--- config.mk ---
export PLATFORM = ihp-sg13g2
export DESIGN_NAME = answer_serializer
export DESIGN_NICKNAME = d
export VERILOG_FILES = /design/src/rtl/answer_serializer.sv
export SDC_FILE = /design/constraint.sdc
export NUM_CORES = 1
export LEC_CHECK = 0
export ABC_AREA = 0
export ABC_CLOCK_PERIOD_IN_PS = 1300
export BUFFER_PORTS_ARGS = -buffer_cell sg13g2_buf_2
export CAP_MARGIN = 40
export CORE_UTILIZATION = 41
export CTS_CLUSTER_DIAMETER = 50
export CTS_CLUSTER_SIZE = 4
export DETAILED_ROUTE_END_ITERATION = 7
export HOLD_SLACK_MARGIN = 0.1
export SLEW_MARGIN = 10
export SYNTH_ARGS = -nofsm -noshare
export SYNTH_HDL_FRONTEND = slang
export SYNTH_SLANG_ARGS = --single-unit
--- constraint.sdc ---
create_clock -name clk -period 1.3 [get_ports clk]
set_input_delay 0.195 -clock clk [delete_from_list [all_inputs] [get_ports clk]]
set_output_delay 0.195 -clock clk [all_outputs]
set_load 0.01 [all_outputs]
--- src/rtl/answer_serializer.sv ---
// answer_serializer: captures a packed answer and streams one byte per field, highest field first.
// Optional build macro PKG_TERMINATOR_EN appends a fixed 0x0A byte after field 0.
module answer_serializer #(
   parameter int         NUM_FIELDS = 30,
   parameter int         FIELD_W    = 5,
   parameter logic [7:0] OFFSET     = 8'd0
) (
   input  logic                            clk,
   input  logic                            rst,
   input  logic [NUM_FIELDS*FIELD_W-1:0]   answer_in,
   input  logic                            load,
   output logic [7:0]                      byte_out,
   output logic                            byte_valid,
   input  logic                            byte_ready,
   output logic                            busy,
   output logic                            done
);
   // state | meaning
   // IDLE  | waiting for load; outputs quiet
   // SEND  | presenting field[idx] + OFFSET until accepted
   // TERM  | presenting the 0x0A terminator (PKG_TERMINATOR_EN builds only)
   // DONE  | one-cycle done pulse, then back to IDLE

   localparam int IDX_W = (NUM_FIELDS > 1) ? $clog2(NUM_FIELDS) : 1;
   localparam logic [IDX_W-1:0] IDX_LAST = IDX_W'(NUM_FIELDS - 1);

`ifdef PKG_TERMINATOR_EN
   typedef enum logic [1:0] {IDLE, SEND, TERM, DONE} state_t;
`else
   typedef enum logic [1:0] {IDLE, SEND, DONE} state_t;
`endif

   state_t                          state;
   logic [IDX_W-1:0]                idx;
   logic [NUM_FIELDS*FIELD_W-1:0]   shadow;

   // Zero-pad the field to a byte and add OFFSET; the carry out of bit 7 is dropped.
   function automatic logic [7:0] field_byte(input logic [NUM_FIELDS*FIELD_W-1:0] vec,
                                             input logic [IDX_W-1:0] sel);
      logic [FIELD_W-1:0] fld;
      fld = vec[int'(sel)*FIELD_W +: FIELD_W];
      return 8'(fld) + OFFSET;
   endfunction

   always_ff @(posedge clk) begin
      if (rst) begin
         state      <= IDLE;
         idx        <= '0;
         shadow     <= '0;
         byte_out   <= 8'h00;
         byte_valid <= 1'b0;
         busy       <= 1'b0;
         done       <= 1'b0;
      end else begin
         done <= 1'b0;
         case (state)
            IDLE: begin
               if (load) begin
                  shadow     <= answer_in;
                  idx        <= IDX_LAST;
                  byte_out   <= field_byte(answer_in, IDX_LAST);
                  byte_valid <= 1'b1;
                  busy       <= 1'b1;
                  state      <= SEND;
               end
            end
            SEND: begin
               if (byte_ready) begin
                  if (idx != '0) begin
                     idx      <= idx - IDX_W'(1);
                     byte_out <= field_byte(shadow, idx - IDX_W'(1));
                  end else begin
`ifdef PKG_TERMINATOR_EN
                     byte_out   <= 8'h0A;
                     state      <= TERM;
`else
                     byte_out   <= 8'h00;
                     byte_valid <= 1'b0;
                     done       <= 1'b1;
                     state      <= DONE;
`endif
                  end
               end
            end
`ifdef PKG_TERMINATOR_EN
            TERM: begin
               if (byte_ready) begin
                  byte_out   <= 8'h00;
                  byte_valid <= 1'b0;
                  done       <= 1'b1;
                  state      <= DONE;
               end
            end
`endif
            DONE: begin
               busy  <= 1'b0;
               state <= IDLE;
            end
            default: begin
               byte_out   <= 8'h00;
               byte_valid <= 1'b0;
               busy       <= 1'b0;
               state      <= IDLE;
            end
         endcase
      end
   end

endmodule
==> flow_summary.toml, run 1 <==
[worst_setup_path]
worst-path-buf-inv = 2
cp-end-kind = "register"
cp_max_fo = 7
worstPathRequired_ns = 1.54
cp_cell_sequence = "buf_8 -> nor4_2 -> xnor2_1 -> buf_8 -> nor4_1 -> a221oi_1 -> a221oi_1"
crit_path_start_kind = "register"
slowest_delay_ns = 0.21
crit_arrival_ns = 1.56
cp_slowest_cell = "dfrbpq_2"
path_class = "reg -> reg"
cp_top_family = "simple AND/OR/NAND/NOR gates"

[detailed_routing]
routed-via-count = 8525
firstDrtPassIters = 5
routed-wl-metal3_mm = 18.0
drcViolationCount = 0
drt_iter0_markers = 400
routed.top_layer = "Metal4"
ant_nets = 0
metal4WireLength_mm = 1.22
wl_per_cell_um = 25.0
drt-total-wl_mm = 40.2
viasPerCell = 5.30
drt-metal2-wl_mm = 20.9

[floorplan]
dieArea_mm2 = 0.0528
core_area_mm2 = 0.0375
start_util_pct = 41.5
fp.dieW_um = 230
io_pins = 165
std_cell_rows = 51
die_y_um = 230
tapCellCount = 0

[synth]
synth_top_area_cell = "dfrbpq_1"
synth.distinct_cells = 36
syn-cell-area_mm2 = 0.0156
synth_top_flop_cell = "dfrbpq_1"
ys.warnings.count = 1
synth.avg_cell_area_um2 = 15.5
synthTopCellsByArea = "dfrbpq_1, nand2_1, a21oi_1, buf_1, o21ai_1"
synth_top_area_share_pct = 52.0
ys_seq_area_share_pct = 52.0
ys_ff_latch = 165
synthCells = 1001

[clock_tree]
cts-root-buf = "buf_8"
clock-sinks = 165
htree_levels = 5
cts_buffer_depth = 3
clk_pin_slew_ns = 0.03
numCtsBuffers = 49
insertion_delay_ns = 0.38
cts_tree = "done"

[placement]
place_congestion = 0.527
dpl.cell_count = 1395
io_buffers = 161
hpwl_mm = 30.4

[outcome]
violations = "fanout limit, setup timing"
run_status = "complete, but fails checks"

[hold_path]
hold_path_class = "in -> reg"

[final_layout]
n_fill_cell = 1896
synthToLayoutAreaGrowth_pct = 49.9
drive_gt1_share_pct = 18.6
final_cells = 1609
diodes = 0
nets = 1760

[job]
max_cap_violations = 0

[timing]
fmax_mhz = 756
slew_viol_final = 0
period_share_pct = 102
rsz0062_at_grt = "yes"
skew_ns = 0.0129
hold_slack_ns = 0.124
max-slew-margin-rel_pct = 91.7
fin_crit_ns = 1.32
setup_slack_ns = -0.0225
tightestPinTransition_ns = 0.207
setup_violations = 2
drv_fanout = 1
hold_viol_final = 0

[global_route]
grt_pass1_wl_mm = 61.0
grt_pass1_vias = 8993
antenna_found_initial = 0
gr-usage-all-layers_pct = 10.0
grt-ovfl-total = 0
grt_max_degree = 17

[pwr]
ir_drop_v = 0.0130
powerDensity_mw_per_mm2 = 644
p_total_mw = 15.0
power.leakage_nw = 1070
cell usage after synthesis (4+ instances only):
cell and number:
and2_1 7, a22oi_1 9, a221oi_1 22, inv_1 16
mux4_1 10, nand2b_1 41, nor3_1 8, mux2_1 9
or2_1 4, buf_2 28, o21ai_1 43, dfrbpq_1 165
nand3_1 15, a21oi_1 179, nor2_1 18, buf_1 58
nor2b_1 17, nand2_1 322
where the power goes:
part           total [mW]  switching (mW)  internal, mW
clock                5.35            1.68          3.66
combinational        2.20            1.06          1.15
sequential           7.46           0.151          7.31
tightest hold or removal path, cell delays in order:
cell and delay [ns]:
buf_2 0.09, nand4_1 0.05, o21ai_1 0.05, nor2_1 0.04
per-layer routing:
| metal | up-vias | GRT usage [%] |
|---|---|---|
| Metal2 | 3796 | 24.0 |
| Metal5 | - | 0 |
| Metal4 | 0 | 0.306 |
| Metal1 | 4552 | - |
| Metal3 | 177 | 16.6 |
cell families after synthesis:
kind of cell / share of synthesized area (%)
AO/OA/AOI/OAI: 15.9
XOR/XNOR: 0.280
buffers and inverters: 5.59
flip-flops: 52.0
multiplexers: 3.50
other: 0.0933
AND/OR/NAND/NOR: 22.7
through the flow:
step                instance area [um^2]  util [%]  setup WS (ns)  setup TNS, ns
floorplan                          16800         -          0.104              0
global placement                   18900      50.5        -0.0316        -0.0529
detailed placement                 19000      50.6        -0.0608         -0.171
CTS                                23000      61.3       0.000974              0
global route                       23300      62.2        -0.0984         -0.302
finish                             23300      62.2        -0.0225        -0.0367
flip-flops by register name (all words and copies together) (netlist names):
| name | cells |
|---|---|
| byte_valid | 1 |
| idx | 5 |
| byte_out | 5 |
| shadow | 150 |
| busy | 1 |
| done | 1 |
| state | 2 |
cell usage in the layout, fill, tap and decap left out, types with 4 or more instances in the layout:
master,n
nand2b_1,41
mux2_1,9
inv_1,21
nor2_1,16
dfrbpq_1,161
buf_16,19
buf_4,5
buf_1,100
nor3_1,4
buf_2,196
nand3_1,15
mux4_1,10
a21oi_2,4
o21ai_1,43
and2_1,6
buf_8,56
a22oi_1,9
nor2b_1,16
nand2_1,321
tiehi,165
nor2_2,4
or2_1,4
a221oi_1,22
nor3_2,5
dfrbpq_2,4
a21oi_1,175
dlygate4sd3_1,151
path summary, 6_finish.rpt:
| check | from | endpoint | slack [ns] | depth (start not counted) |
|---|---|---|---|---|
| setup reg to reg | idx[0] | byte_out[2] | -0.02 | 7 |
| hold reg to reg | shadow[84] | shadow[84] | 0.29 | 2 |
| hold / removal | byte_ready | idx[4] | 0.12 | 4 |
| setup / recovery | idx[0] | byte_out[2] | -0.02 | 7 |
area by class of cell:
cell class | instances | area, um^2 | area share (%)
timing repair buffer | 478 | 5720 | 24.5
sequential | 165 | 8090 | 34.7
clock inverter | 5 | 27.2 | 0.117
multi-input combinational | 728 | 6670 | 28.6
clock buffer | 49 | 1500 | 6.45
inverter | 16 | 87.1 | 0.374
tie | 168 | 1220 | 5.23
timing repair:
item                       4_1_cts  5_1_grt
pin swaps                        4       26
gates resized for setup          6       42
hold endpoints to repair       151        0
hold buffers                   151        0
setup endpoints to repair        2       55
setup buffers                    0        9
No activity file was read; power rests on OpenSTA's default activity.
==> run 2: changes to the inputs <==
--- a/config.mk
+++ b/config.mk
@@ -9,11 +9,13 @@
 export ABC_CLOCK_PERIOD_IN_PS = 1300
 export BUFFER_PORTS_ARGS = -buffer_cell sg13g2_buf_2
 export CAP_MARGIN = 40
+export CORE_MARGIN = 20
 export CORE_UTILIZATION = 41
 export CTS_CLUSTER_DIAMETER = 50
 export CTS_CLUSTER_SIZE = 4
 export DETAILED_ROUTE_END_ITERATION = 7
 export HOLD_SLACK_MARGIN = 0.1
+export MAX_ROUTING_LAYER = Metal4
 export SLEW_MARGIN = 10
 export SYNTH_ARGS = -nofsm -noshare
 export SYNTH_HDL_FRONTEND = slang
==> flow_summary.toml, run 2 (same netlist as run 1, synthesis figures left out) <==
[outcome]
run_status = "complete, but fails checks"
violations = "fanout limit, setup timing"

[detailed_routing]
routed-wl-metal3_mm = 18.5
wl_per_cell_um = 25.1
viasPerCell = 5.32
drt_iter0_markers = 389
drcViolationCount = 0
drt-metal2-wl_mm = 21.3
drt-total-wl_mm = 40.8
ant_nets = 0
metal4WireLength_mm = 1.02
routed.top_layer = "Metal4"
routed-via-count = 8648
firstDrtPassIters = 5

[final_layout]
reg_top3 = "shadow x150, byte_out x5, idx x5"
layout_common_cells = "nand2_1, buf_2, a21oi_1, tiehi, dfrbpq_1"
synthToLayoutAreaGrowth_pct = 49.9
drive_gt1_share_pct = 18.1
final_util_pct = 63.5
nets = 1776
top_register = "shadow"
layout_commonest_cell = "nand2_1"
largest_reg_flops = 150
diodes = 0
final_cells = 1625

[clock_tree]
clock-sinks = 165
htree_levels = 5
cts_tree = "done"
insertion_delay_ns = 0.38
numCtsBuffers = 49
cts_buffer_depth = 3
clk_pin_slew_ns = 0.03
cts-root-buf = "buf_8"

[timing]
slew_viol_final = 0
fmax_mhz = 760
rsz0062_at_grt = "yes"
max-slew-margin-rel_pct = 91.6
setup_violations = 1
hold_viol_final = 0
drv_fanout = 1
fin_crit_ns = 1.32
period_share_pct = 101
hold_slack_ns = 0.258
fin_setup_tns_ns = -0.0150
skew_ns = 0.00695
setup_slack_ns = -0.0150
tightestPinTransition_ns = 0.211

[floorplan]
dieArea_mm2 = 0.0551
start_util_pct = 42.3
std_cell_rows = 50
die_y_um = 235
fp.dieW_um = 235
io_pins = 165
core_area_mm2 = 0.0367
tapCellCount = 0

[pwr]
powerDensity_mw_per_mm2 = 642
ir_drop_v = 0.0323
power.leakage_nw = 1010

[job]
max_cap_violations = 0

[global_route]
grt_pass1_vias = 9245
grt-ovfl-total = 0
gr-usage-all-layers_pct = 13.6
antenna_found_initial = 0
grt_max_degree = 17
grt_pass1_wl_mm = 62.6

[worst_setup_path]
worst-path-buf-inv = 3
path_class = "reg -> reg"
worstPathRequired_ns = 1.53
cp_cell_sequence = "buf_8 -> buf_1 -> buf_1 -> nor2b_1 -> a22oi_1 -> nand3_1 -> a22oi_1 -> a22oi_1 -> a221oi_1"
crit_path_start_kind = "register"
cp_max_fo = 6
crit_top_cell = "a22oi_1"
cp-end-kind = "register"
crit_arrival_ns = 1.55
slowest_delay_ns = 0.24
cp_top_family = "compound AO/OA/AOI/OAI gates"
cp_slowest_cell = "dfrbpq_2"

[placement]
hpwl_mm = 31.6
pre_cts_slack_ns = -0.0897
dpl.cell_count = 1408
io_buffers = 161
place_congestion = 0.673

[hold_path]
hold_path_class = "in -> reg"
-- run 2: worst paths after layout --
check,startpoint,endpoint,slack [ns],cells after the start
max,idx[0],byte_out[4],-0.02,9
min,byte_ready,idx[4],0.26,5
max reg2reg,idx[0],byte_out[4],-0.02,9
min reg2reg,shadow[58],shadow[58],0.29,2
-- run 2: layout make-up --
class	instances	area, um^2
Clock buffer	49	1500
Multi-Input combinational cell	728	6620
Inverter	16	87.1
Sequential cell	165	8090
Tie cell	168	1220
Clock inverter	5	27.2
Fill cell	1868	13400
Timing Repair Buffer	494	5780
-- run 2: per-stage QoR --
step           total power [mW]  area, um^2
4_1_cts                    15.0       23200
6_report                   15.0       23300
3_5_place_dp               9.32       19100
2_1_floorplan              8.52       16800
3_3_place_gp               9.30       19100
5_1_grt                    15.5       23300
-- run 2: layer usage --
layer	vias to the layer above	track usage (%)
Metal5	-	-
Metal4	0	0
Metal3	200	16.1
Metal2	3873	24.0
Metal1	4575	-
-- run 2: report_power, final --
group / total (mW) / switching (mW) / internal (mW)
clock network: 5.35 / 1.69 / 3.66
registers: 7.47 / 0.158 / 7.31
logic: 2.16 / 1.04 / 1.12
total: 15.0 / 2.89 / 12.1
-- run 2: what timing repair did --
item                       4_1_cts  5_1_grt
setup endpoints to repair       13       60
setup buffers                    3        8
gates resized for setup         13       12
hold buffers                   152        0
pin swaps                       11       14
hold endpoints to repair       155        0
-- run 2: worst reg2reg max path: stages, from the launching register on --
cell and delay [ns]:
dfrbpq_2 0.24, buf_8 0.11, buf_1 0.09, buf_1 0.09, nor2b_1 0.06, a22oi_1 0.09
nand3_1 0.12, a22oi_1 0.15, a22oi_1 0.09, a221oi_1 0.14
